--- src/rtl/bounded_updown_counter_pkg.sv ---
// Shared types for the bounded up/down counter.
// FSM states, step direction and the wrap/saturate mode constants.
package bounded_updown_counter_pkg;

  typedef enum logic [1:0] {
    IDLE     = 2'd0,
    UP_ACK   = 2'd1,
    DOWN_ACK = 2'd2
  } state_t;

  typedef enum logic {
    DIR_UP   = 1'b0,
    DIR_DOWN = 1'b1
  } dir_t;

  localparam bit WRAP_MODE = 1'b1;
  localparam bit SAT_MODE  = 1'b0;

endpackage

--- src/rtl/bounded_updown_counter_step_unit.sv ---
// Combinational step: applies +/-step against [MIN_VAL,MAX_VAL]
// with wrap or saturate, and flags crossings of either bound.
module bounded_updown_counter_step_unit
  import bounded_updown_counter_pkg::*;
#(
  parameter int SIZE    = 8,
  parameter int STEP_W  = 4,
  parameter int MIN_VAL = 0,
  parameter int MAX_VAL = 2**SIZE-1,
  parameter bit WRAP    = WRAP_MODE
) (
  input  logic [SIZE-1:0]   i_count,
  input  logic [STEP_W-1:0] i_step,
  input  dir_t              i_dir,
  output logic [SIZE-1:0]   o_next,
  output logic              o_ovf,
  output logic              o_unf
);

  localparam int W = SIZE + 1;
  localparam logic [W-1:0] MINW = W'(MIN_VAL);
  localparam logic [W-1:0] MAXW = W'(MAX_VAL);
  localparam logic [W-1:0] RNG  = W'(MAX_VAL - MIN_VAL + 1);

  logic [W-1:0] w_cnt;
  logic [W-1:0] w_step;
  logic [W-1:0] w_sum;
  logic [W-1:0] w_head;
  logic [W-1:0] w_res;

  assign w_cnt  = {1'b0, i_count};
  assign w_step = W'(i_step);
  assign w_sum  = w_cnt + w_step;
  // room below the count; comparing against it avoids any borrow
  assign w_head = w_cnt - MINW;

  always_comb begin
    w_res = w_cnt;
    o_ovf = 1'b0;
    o_unf = 1'b0;
    if (i_dir == DIR_UP) begin
      if (w_sum > MAXW) begin
        o_ovf = 1'b1;
        w_res = (WRAP == WRAP_MODE) ? w_sum - RNG : MAXW;
      end else begin
        w_res = w_sum;
      end
    end else begin
      if (w_step > w_head) begin
        o_unf = 1'b1;
        w_res = (WRAP == WRAP_MODE) ? w_cnt + RNG - w_step : MINW;
      end else begin
        w_res = w_cnt - w_step;
      end
    end
  end

  assign o_next = SIZE'(w_res);

endmodule

--- src/rtl/bounded_updown_counter.sv ---
// Bounded up/down counter with 4-phase req/ack handshake,
// parallel load with clamp, terminal flags and ovf/unf pulses.
module bounded_updown_counter
  import bounded_updown_counter_pkg::*;
#(
  parameter int SIZE      = 8,
  parameter int STEP_W    = 4,
  parameter int MIN_VAL   = 0,
  parameter int MAX_VAL   = 2**SIZE-1,
  parameter int RESET_VAL = MIN_VAL,
  parameter bit WRAP      = WRAP_MODE
) (
  input  logic              clock,
  input  logic              reset,
  input  logic              up,
  input  logic              down,
  input  logic              load,
  input  logic [SIZE-1:0]   data,
  input  logic [STEP_W-1:0] step,
  output logic              upAck,
  output logic              downAck,
  output logic [SIZE-1:0]   counter,
  output logic              atMax,
  output logic              atMin,
  output logic              overflow,
  output logic              underflow
);

  localparam logic [SIZE-1:0] MINS = SIZE'(MIN_VAL);
  localparam logic [SIZE-1:0] MAXS = SIZE'(MAX_VAL);
  localparam logic [SIZE-1:0] RSTS = SIZE'(RESET_VAL);

  state_t          r_state;
  logic [SIZE-1:0] r_count;
  logic            r_up_ack;
  logic            r_dn_ack;
  logic            r_ovf;
  logic            r_unf;

  dir_t            w_dir;
  logic [SIZE-1:0] w_next;
  logic            w_ovf;
  logic            w_unf;
  logic [SIZE-1:0] w_clamp;

  assign w_dir = up ? DIR_UP : DIR_DOWN;

  bounded_updown_counter_step_unit #(
    .SIZE    (SIZE),
    .STEP_W  (STEP_W),
    .MIN_VAL (MIN_VAL),
    .MAX_VAL (MAX_VAL),
    .WRAP    (WRAP)
  ) u_step (
    .i_count (r_count),
    .i_step  (step),
    .i_dir   (w_dir),
    .o_next  (w_next),
    .o_ovf   (w_ovf),
    .o_unf   (w_unf)
  );

  assign w_clamp = (data < MINS) ? MINS :
                   (data > MAXS) ? MAXS : data;

  always_ff @(posedge clock) begin
    if (reset) begin
      r_state  <= IDLE;
      r_count  <= RSTS;
      r_up_ack <= 1'b0;
      r_dn_ack <= 1'b0;
      r_ovf    <= 1'b0;
      r_unf    <= 1'b0;
    end else begin
      r_ovf <= 1'b0;
      r_unf <= 1'b0;
      if (load) begin
        // state held: a pending request is taken next cycle
        r_count <= w_clamp;
      end else begin
        unique case (r_state)
          IDLE: begin
            if (up) begin
              r_count  <= w_next;
              r_ovf    <= w_ovf;
              r_state  <= UP_ACK;
              r_up_ack <= 1'b1;
            end else if (down) begin
              r_count  <= w_next;
              r_unf    <= w_unf;
              r_state  <= DOWN_ACK;
              r_dn_ack <= 1'b1;
            end
          end
          UP_ACK: begin
            if (!up) begin
              r_state  <= IDLE;
              r_up_ack <= 1'b0;
            end
          end
          DOWN_ACK: begin
            if (!down) begin
              r_state  <= IDLE;
              r_dn_ack <= 1'b0;
            end
          end
          default: begin
            r_state  <= IDLE;
            r_up_ack <= 1'b0;
            r_dn_ack <= 1'b0;
          end
        endcase
      end
    end
  end

  assign counter   = r_count;
  assign upAck     = r_up_ack;
  assign downAck   = r_dn_ack;
  assign overflow  = r_ovf;
  assign underflow = r_unf;
  assign atMax     = (r_count == MAXS);
  assign atMin     = (r_count == MINS);

endmodule

--- config.mk ---
export PLATFORM = asap7
export DESIGN_NAME = bounded_updown_counter
export DESIGN_NICKNAME = d
export VERILOG_FILES = /design/src/rtl/bounded_updown_counter_pkg.sv /design/src/rtl/bounded_updown_counter_step_unit.sv /design/src/rtl/bounded_updown_counter.sv
export SDC_FILE = /design/constraint.sdc
export NUM_CORES = 1
export LEC_CHECK = 0
export BUFFER_PORTS_ARGS = -buffer_cell BUFx2_ASAP7_75t_R
export CAP_MARGIN = 20
export CORE_ASPECT_RATIO = 1.1
export CORE_MARGIN = 1.2
export CORE_UTILIZATION = 27
export CORNER = TC
export CTS_CLUSTER_DIAMETER = 8
export DETAILED_ROUTE_END_ITERATION = 12
export PLACE_DENSITY = 0.5
export SLEW_MARGIN = 20
export SYNTH_ARGS = -nofsm -noshare
export SYNTH_HDL_FRONTEND = slang
export SYNTH_SLANG_ARGS = --single-unit
--- constraint.sdc ---
# times in ps, capacitances in fF
create_clock -name clock -period 425 [get_ports clock]
set_input_delay 63.75 -clock clock [delete_from_list [all_inputs] [get_ports clock]]
set_output_delay 63.75 -clock clock [all_outputs]
set_load 2 [all_outputs]
---- After elaboration in Yosys (flattened, before gate mapping) ----
Cells that the tools add are included.
cells by class
  equality and inequality tests ........... 9
  add/sub/neg operators ................... 5
  bitwise operators ....................... 6
  muxes and demuxes ....................... 21
  reduce and logical (&&, ||, !) cells .... 10
  $lt $le $gt $ge ......................... 2
operators with widths
  cell                 number
  $mux 8               7
  $sub 8x4->8          2
  $ne 2x2->1 const B   5
  $add 8x4->9          1
  $gt 9x8->1 const B   1
  $add 8x1->8 const B  1
  $eq 8x8->1 const B   1
  $gt 4x8->1           1
  $logic_not 8->1      1
  $mux 2               4
  $reduce_and 4->1     2
  $sub 8x1->8 const B  1
  $mux 1               7
  $not 1->1            6
  $pmux 1 s3           2
  $pmux 2 s3           1
  $reduce_and 5->1     1
  $reduce_or 5->1      1
  $reduce_or 4->1      1
  $ne 3x3->1 const B   1
  $reduce_bool 3->1    1
  $eq 2x1->1 const B   1
  $eq 2x2->1 const B   1
  $logic_not 2->1      1
  other kinds (2)      2
storage, ports and cells
  input bits .............................. 17
  output and inout bits ................... 14
  bits in registers ....................... 14

---- Longest topological paths before layout ----
Gate-level depths: netlist of the first run.
  word-level depth ........................ 8
  mapped depth ............................ 9

---- Hierarchy ----
Synthesis of the first run repeated with hierarchy kept, for this count alone.
second synthesis, totals
  cells, all modules ...................... 145
  area, all modules ....................... 16.782 sq um
by module, submodules not included
  module                            sequential area each (sq um)  cells each  area each (sq um)  instances
  bounded_updown_counter            4.082                         91          10.629             1
  bounded_updown_counter_step_unit  0.000                         54          6.153              1

---- Worst setup path before layout of the first run ----
Ideal clock, no wire load.
  kind .................................... register to register
  from .................................... reg r_count[0], in the netlist counter[0]
  to ...................................... reg r_count[7], in the netlist counter[7]
  setup slack ............................. 91.8 ps
  path buffers ............................ 0
  required time ........................... 404.5 ps
  data arrival time ....................... 312.7 ps
  stages on the path, launching flop included .. 10
  period minus slack after synthesis ...... 333.2 ps
  path through ............................ DFFHQNx1 -> INVx1 -> AND2x2 -> FAx1 -> INVx1 -> MAJx2 -> OA211x2 -> AO32x1 -> NAND3x1 -> AND4x2
on the way
  cells in the longest elaborated chain, start to end .. 8
  elaborated cells on any way between the ends .. 14
RTL lines
  what                                        RTL line                                                                        text
  from (decl)                                 bounded_updown_counter.sv:34                                                    logic [SIZE-1:0] r_count;
  from (signal assigned)                      bounded_updown_counter.sv:79                                                    r_count <= w_clamp;
  from (signal assigned)                      bounded_updown_counter.sv:84                                                    r_count <= w_next;
  from (signal assigned)                      bounded_updown_counter.sv:89                                                    r_count <= w_next;
  $add 8x1->8 or $add 8x4->9 (tied branches)  bounded_updown_counter_step_unit.sv:51, bounded_updown_counter_step_unit.sv:33
  $sub 8x4->8 (tied with other cells)         bounded_updown_counter_step_unit.sv:51                                          w_res = (WRAP == WRAP_MODE) ? w_cnt + RNG - w_step : MINW;
  $mux 8 (on tied branches)                   bounded_updown_counter_step_unit.sv:49, bounded_updown_counter_step_unit.sv:42
  $mux 8 *                                    bounded_updown_counter_step_unit.sv:41                                          if (i_dir == DIR_UP) begin
  $mux 8                                      bounded_updown_counter.sv:88                                                    end else if (down) begin
  $mux 8 *                                    bounded_updown_counter.sv:83                                                    if (up) begin
  $mux 8 *                                    bounded_updown_counter.sv:81                                                    unique case (r_state)
  $mux 8 *                                    bounded_updown_counter.sv:77                                                    if (load) begin
Mark *: on every way between the ends. The rest lies on a longest branch, timed or not. The select of a mux whose other input is x is not followed.
A chain may end at the register's enable or synchronous reset.

---- Final worst setup path of the first run ----
Ends and elaborated chain as after synthesis.

==> results.yml, run 1 <==
outcome:
  status: "finished clean"
placement:
  gp_congestion: 0.4967
  place_ws_ps: 87.10
  io_buffers: 30
  dp_hpwl_um: 315.1
  dpl_cell_area_um2: 20.57
  placed_cells: 232
logic_synthesis:
  synth_area_um2: 17.86
  synthArstFlopShare: 0
  synth_top_area_frac: 0.2286
  ys_types: 38
  synth_common_cells: "INVx1 (21), AND2x2 (14), DFFHQNx1 (14), OR3x1 (9)"
  synth.most_common_cell: "INVx1"
  synth_fp_nets: 170
  ys_ff_latch: 14
  synth_area_per_cell_um2: 0.1191
  yosysSeqAreaShare: 0.2286
  netlist_instances: 150
  synth-main-ff-cell: "DFFHQNx1"
  synth_top_area_cell: "DFFHQNx1"
  yosys_warnings: 1
  synth_area_leaders: "DFFHQNx1 (23%), AND2x2 (6.9%), OA211x2 (5.2%), INVx1 (5.1%), OA21x2 (4.6%)"
timing:
  slew_viol_final: 0
  slew_headroom: 0.6901
  timing.hold.ws_ps: 39.02
  rsz0062_at_grt: "false"
  hold_violations: 0
  post-route-min-period_ps: 335.8
  fin_ws_ps: 89.16
  setup_viol: 0
  setup_tns_ps: 0
  finalClockSkew_ps: 2.913
  fmax_mhz: 2978
  tightest_slew_ps: 99.18
  finalCritPeriodShare: 0.7902
die:
  io_pins: 31
  dieArea_um2: 111.0
  die_w_um: 10.15
  coreArea_um2: 64.18
  fp.dieH_um: 10.93
  start_util: 0.2783
  rows: 31
run:
  timing.max_cap.violations: 0
worst_hold_path:
  min_path_type: "primary input to register"
  hold_depth: 3
layout:
  fillers: 344
  layoutNonFillerInstCount: 235
  final_util: 0.3239
  layout.nets: 195
  diodes: 0
  final_area_um2: 20.79
  synthToLayoutAreaGrowth_pct: 16.41
  drive_above_1_share: 0.4740
clocking:
  cts.sink_count: 14
  path_clk_slew_ps: 27
  cts_buffers: 3
  cts_setup_buffers: 0
  clk_latency_ps: 43
  cts_resized: 0
  clock-root-buffer: "BUFx2"
  cts_tree: "done"
  cts-htree-levels: 1
  ctsHoldBuffers: 0
  clock_path_buffers: 2
drt:
  avgViaCountPerCell: 5.838
  num_vias: 1372
  first_pass_iters: 2
  drtIter0Drc: 12
  wl_um: 388
  wire_per_inst_um: 1.651
  drtAntennaViolNets: 0
  drc: 0
critical_path:
  rr_worst_depth: 9
  slowest_stage: "DFFHQNx1"
  crit_top_cell: "INVx1"
  endpoint_kind: "register"
  critPathBufInv: 2
  critPathArrivalTime_ps: 370
  critPathTopFamily: "simple AND/OR/NAND/NOR gates"
  crit_cells: 9
  cp.required_ps: 459
  startpoint_type: "register"
  worstPathCellList: "INVx1 -> AND2x2 -> FAx1 -> INVx1 -> MAJx2 -> OA211x2 -> AO32x1 -> NAND3x1 -> AND4x2"
  cpPeakStageDelay_ps: 65
  cp_max_fo: 4
  worstSetupPathType: "register to register"
pwr:
  power.density_nw_per_um2: 5721
  leakage_nw: 15.94
  fin_total_pwr_mw: 0.1189
  ir_drop_uv: 906.1
grt:
  use_m4: 0.01192
  grt_max_degree: 19
  grt_pass1_vias: 1283
  grtUsageTotal: 0.04414
  use_m2: 0.09854
  grt_overflow: 0
  grt_pass1_wl_um: 616
  top_usage_layer: "M2"
  grt_util_m3: 0.08368
## metal layers
layer  up-vias  routed length, um
M4          19                 30
M5           0                 21
M2         732                156
M1         553                  -
M7           -                  0
M3          68                180
M6           0                  0
## worst register-to-register path: stages (launching register included)
cell and delay [ps]:
DFFHQNx1 65, INVx1 24, AND2x2 29, FAx1 33
INVx1 18, MAJx2 33, OA211x2 37, AO32x1 37
NAND3x1 18, AND4x2 34
## worst paths after layout
check                          startpoint                       to  slack (ps)
setup / recovery  counter[0]$_SDFFE_PP0P_  counter[7]$_SDFFE_PP0P_          89
hold / removal                    data[0]  counter[0]$_SDFFE_PP0P_          39
setup reg to reg  counter[0]$_SDFFE_PP0P_  counter[7]$_SDFFE_PP0P_          89
hold reg to reg      downAck$_SDFFE_PP0P_     downAck$_SDFFE_PP0P_          67
## where the power goes
group / leakage, nW / internal (mW) / switching, mW / total (mW)
Clock: 0.205 / 0.00735 / 0.0130 / 0.0203
Combinational: 12.6 / 0.0265 / 0.0239 / 0.0504
Sequential: 3.15 / 0.0429 / 0.00537 / 0.0483
## state kept, by name, summed over array words and instances, names as in the netlist
name       count
counter        8
r_state        2
upAck          1
overflow       1
downAck        1
underflow      1
## kinds of logic (layout without fill, tap and decap cells)
logic type / after synthesis / after routing / synth area share
buf+inv: 34 / 57 / 0.1388
fa+ha+maj: 8 / 8 / 0.07102
xor+xnor: 5 / 5 / 0.04571
simple gates: 50 / 50 / 0.2620
compound gates: 39 / 39 / 0.2539
flops: 14 / 14 / 0.2286
## area by class of cell
class                      instances  area, um^2  share of cell area
clock buffer                       3      0.2187             0.01052
inverter                          24       1.196             0.05750
multi-input combinational        102       11.30              0.5435
sequential                        14       4.082              0.1964
tap                               62       1.808             0.08696
timing repair buffer              30       2.187              0.1052
## cells in the final DEF (no fill, tap or decap), types with 5 or more instances in the layout
cell / n
MAJx2: 5
OA21x2: 8
NOR2x1: 8
DFFHQNx1: 14
BUFx2: 33
AND2x2: 14
OR3x1: 9
AO21x1: 8
OA211x2: 8
INVx1: 21
Power figures use the tool's default switching activity.
==> inputs of run 2 (changes only) <==
Settings changed: PLACE_DENSITY 0.5 to 0.52.
Clock period 425 ps to 301 ps, I/O delays scaled along.
==> run 2 against run 1 <==
Effect of this change: worst hold slack got worse by 20 ps; wire length rose by 2.6%; non-clock buffer count rose by 18; register-to-register slack got worse by 85 ps; clock power rose by 81%; core utilization rose by 2.8 points; via count rose by 4.1%; critical path depth did not move; sequential cell count did not move; highest routed layer unchanged.
==> results.yml, run 2 (synthesis gave the netlist of run 1 again) <==
timing:
  hold_violations: 0
  tightest_slew_ps: 80.73
  rsz0062_at_grt: "true"
  slew_viol_final: 0
  slew_headroom: 0.7477
  finalCritPeriodShare: 0.9878
  post-route-min-period_ps: 297.3
  finalClockSkew_ps: 3.065
  fmax_mhz: 3363
  setup_viol: 0
critical_path:
  rr_startpoint: "counter[0]$_SDFFE_PP0P_"
  endpoint_kind: "register"
  cpPeakStageDelay_ps: 64
  r2r_setup_slack_ps: 4
  slowest_stage: "DFFHQNx1"
  rr_worst_depth: 9
  critPathLaunch: "counter[0]$_SDFFE_PP0P_"
  crit_cells: 9
  rr_endpoint: "counter[6]$_SDFFE_PP0P_"
  worstSetupPathType: "register to register"
  critPathArrivalTime_ps: 340
  crit_end: "counter[6]$_SDFFE_PP0P_"
  startpoint_type: "register"
  cp_max_fo: 3
  critPathTopFamily: "simple AND/OR/NAND/NOR gates"
  critPathBufInv: 2
  worstPathCellList: "AND2x2 -> FAx1 -> INVx1 -> MAJx2 -> OA21x2 -> BUFx3 -> AO22x2 -> AND5x1 -> OR3x1"
  cp.required_ps: 344
die:
  start_util: 0.2783
  coreArea_um2: 64.18
  die_w_um: 10.15
  rows: 31
  io_pins: 31
  fp.dieH_um: 10.93
  dieArea_um2: 111.0
layout:
  fillers: 326
  synthToLayoutAreaGrowth_pct: 26.53
  layout.nets: 213
  final_util: 0.3521
  drive_above_1_share: 0.5469
  largest_reg_flops: 8
  multi_input_area_um2: 11.36
  final_area_um2: 22.60
  layout_commonest_cell: "BUFx2"
  final_cell_mix: "BUFx2 (33), INVx1 (19), BUFx3 (18)"
  diodes: 0
  layout.area.seq_um2: 4.112
grt:
  grt_overflow: 0
  grt_max_degree: 18
  grtUsageTotal: 0.04626
  grt_pass1_vias: 1447
  grt_pass1_wl_um: 661
clocking:
  path_clk_slew_ps: 30
  clock_path_buffers: 2
  cts_tree: "done"
  cts-htree-levels: 1
  ctsHoldBuffers: 0
  clk_latency_ps: 44
  cts.sink_count: 14
  cts_buffers: 3
  clock-root-buffer: "BUFx2"
drt:
  avgViaCountPerCell: 5.622
  m2_length_um: 147
  wire_per_inst_um: 1.567
  drtIter0Drc: 18
  wl_m4_um: 25
  drc: 0
  wl_um: 398
  routed.top_layer: "M5"
  drtAntennaViolNets: 0
  m3WireLength_um: 201
  first_pass_iters: 2
  num_vias: 1428
worst_hold_path:
  min_path_type: "primary input to register"
outcome:
  status: "finished clean"
placement:
  dp_hpwl_um: 325.9
  io_buffers: 30
  dpl_cell_area_um2: 21.97
  gp_congestion: 0.5320
pwr:
  power.density_nw_per_um2: 8203
  ir_drop_uv: 1353
  leakage_nw: 18.65
run:
  timing.max_cap.violations: 0
==> run 2: how the worst min path moves through the flow <==
stage / from / to / slack [ps] / cells after the start
2_1_floorplan: down / underflow$_SDFF_PP0_ / 52 / 1
4_1_cts: data[0] / counter[0]$_SDFFE_PP0P_ / 18 / 3
3_3_place_gp: downAck$_SDFFE_PP0P_ / downAck$_SDFFE_PP0P_ / 68 / 2
3_5_place_dp: downAck$_SDFFE_PP0P_ / downAck$_SDFFE_PP0P_ / 68 / 2
5_1_grt: data[0] / counter[0]$_SDFFE_PP0P_ / 18 / 3
6_report: data[0] / counter[0]$_SDFFE_PP0P_ / 19 / 3
==> run 2: metal layers <==
layer | GRT usage | vias to the layer above
M5 | 0.02368 | 0
M2 | 0.09597 | 763
M6 | 0 | 0
M7 | 0 | -
M4 | 0.01230 | 22
M1 | - | 590
M3 | 0.09297 | 53
==> run 2: layout make-up <==
class                   count  share of cell area
multi-input cells         102              0.5026
flip-flops and latches     14              0.1819
repair buffers             48              0.1665
well taps                  62             0.08000
inverters                  24             0.05419
clock buffers               4             0.01484
==> run 2: what timing repair did <==
item	in CTS	in global routing
endpoints found under the setup margin	2	4
gates resized for setup	1	1
cloned	0	0
pin swaps	2	1
setup buffers	3	0
==> run 2: where the power goes <==
part	internal (mW)	total (mW)	switching [mW]	leakage (nW)
Sequential	0.0608	0.0660	0.00521	3.25
Combinational	0.0442	0.0826	0.0384	15.1
Clock	0.0163	0.0368	0.0204	0.341
Total	0.121	0.185	0.0641	18.7
==> run 2: stage by stage <==
| stage | setup WS [ps] | power [mW] | hold WS [ps] | instances | setup TNS (ps) |
|---|---|---|---|---|---|
| 2_1_floorplan | -23.13 | 0.1335 | 51.90 | 150 | -23.13 |
| 3_3_place_gp | 0.3114 | 0.1497 | 67.71 | 247 | 0 |
| 3_5_place_dp | -2.369 | 0.1495 | 67.68 | 247 | -2.369 |
| 4_1_cts | 1.648 | 0.1864 | 17.94 | 254 | 0 |
| 5_1_grt | -5.667 | 0.1926 | 17.90 | 254 | -15.29 |
| 6_report | 3.675 | 0.1854 | 18.60 | 254 | 0 |
==> run 2: tightest hold or removal path: stages <==
cell and delay (ps):
BUFx2 15, NAND2x1 10, AOI21x1 10
==> inputs of run 3 (changes only) <==
Settings changed: PLACE_DENSITY 0.52 to 0.5.
Clock period 301 ps to 290 ps, I/O delays scaled along.
==> run 3 against run 2 <==
Effect of this change: the run now ends with negative setup slack unresolved; setup slack worse by 13 ps; fmax shrank 0.72%; clock power increased by 2%; critical path depth stayed put; largest cell class unchanged; core utilization grew 0.39 points; register-to-register slack worse by 13 ps; worst hold slack worse by 1.5 ps; power is 4.5% higher; highest routed layer unchanged.
==> results.yml, run 3 (synthesis gave the netlist of run 1 again) <==
grt:
  grt_max_degree: 18
  grt_pass1_vias: 1394
  grtUsageTotal: 0.04538
  grt_pass1_wl_um: 640
  grt_overflow: 0
layout:
  layout.nets: 216
  final_util: 0.3560
  drive_above_1_share: 0.5487
  diodes: 0
  largest_reg_flops: 8
  layout_commonest_cell: "BUFx2"
  layoutNonFillerInstCount: 257
  final_area_um2: 22.85
  synthToLayoutAreaGrowth_pct: 27.92
  final_cell_mix: "BUFx2 (33), BUFx3 (21), INVx1 (19)"
placement:
  dp_hpwl_um: 324.9
  placed_cells: 248
  place_ws_ps: -18.03
  io_buffers: 30
  gp_congestion: 0.4970
  dpl_cell_area_um2: 22.06
timing:
  rsz0062_at_grt: "true"
  finalClockSkew_ps: 3.299
  slew_viol_final: 0
  tightest_slew_ps: 79.34
  fin_ws_ps: -9.466
  timing.hold.ws_ps: 17.07
  slew_headroom: 0.7521
  setup_viol: 4
  fmax_mhz: 3339
  post-route-min-period_ps: 299.5
  setup_tns_ps: -29.82
  hold_violations: 0
  finalCritPeriodShare: 1.033
outcome:
  status: "finished, violations left"
  violations: "negative setup slack"
drt:
  drtAntennaViolNets: 0
  m2_length_um: 161
  routed.top_layer: "M5"
  wl_um: 406
  avgViaCountPerCell: 5.685
  wl_m4_um: 34
  num_vias: 1461
  m3WireLength_um: 192
  wire_per_inst_um: 1.580
  drc: 0
  first_pass_iters: 4
  drtIter0Drc: 15
pwr:
  power.density_nw_per_um2: 8481
  ir_drop_uv: 2113
  leakage_nw: 18.99
  fin_total_pwr_mw: 0.1938
critical_path:
  worstSetupPathType: "register to register"
  cp_max_fo: 5
  critPathArrivalTime_ps: 345
  cp.required_ps: 335
  startpoint_type: "register"
  endpoint_kind: "register"
die:
  rows: 31
  start_util: 0.2783
  die_w_um: 10.15
  dieArea_um2: 111.0
  coreArea_um2: 64.18
  fp.dieH_um: 10.93
  io_pins: 31
clocking:
  clk_latency_ps: 44
  cts-htree-levels: 1
  clock_path_buffers: 2
  cts.sink_count: 14
  cts_tree: "done"
  clock-root-buffer: "BUFx2"
  path_clk_slew_ps: 29
  cts_buffers: 3
worst_hold_path:
  min_path_type: "primary input to register"
run:
  timing.max_cap.violations: 0
## run 3: changes by cell type in the layout (fill, tap and decap cells not counted), sizes merged
cell  change
BUF       +3
## run 3: routing by layer
metal	vias to the layer above	GRT usage
M1	596	-
M2	786	0.09880
M3	62	0.08532
M4	17	0.02161
M5	0	0.01665
M6	0	0
M7	-	0
## run 3: worst paths after layout
path                            from                       to  slack (ps)  cells past startpoint
max reg2reg  counter[1]$_SDFFE_PP0P_  counter[6]$_SDFFE_PP0P_          -9                      9
max          counter[1]$_SDFFE_PP0P_  counter[6]$_SDFFE_PP0P_          -9                      9
min reg2reg     downAck$_SDFFE_PP0P_     downAck$_SDFFE_PP0P_          67                      2
min                            reset  counter[0]$_SDFFE_PP0P_          17                      2
## run 3: power breakdown
group	switching (mW)	leakage, nW	total, mW	internal (mW)
combinational	0.0403	15.4	0.0881	0.0478
clock	0.0206	0.341	0.0375	0.0169
sequential	0.00526	3.20	0.0682	0.0629
total	0.0661	19.0	0.194	0.128
## run 3: cell type report
cell class | instances | area (um^2)
Inverter | 24 | 1.225
Sequential cell | 14 | 4.097
Tap cell | 62 | 1.808
Clock buffer | 4 | 0.3353
Timing Repair Buffer | 51 | 4.024
Fill cell | 345 | 41.33
Multi-Input combinational cell | 102 | 11.36
## run 3: what timing repair did
| action | in CTS | in global routing |
|---|---|---|
| endpoints found under the setup margin | 6 | 6 |
| gates resized for setup | 1 | 0 |
| hold endpoints to repair | 0 | 0 |
| pin swaps | 5 | 3 |
| hold buffers | 0 | 0 |
| setup buffers | 3 | 2 |
## run 3: critical path: stages, from the launching register on
cell and delay, ps:
DFFHQNx1 77, INVx2 18, FAx1 30, INVx1 14
MAJx2 28, OA211x2 33, BUFx3 21, AO22x2 28
AND5x1 22, OR3x1 27
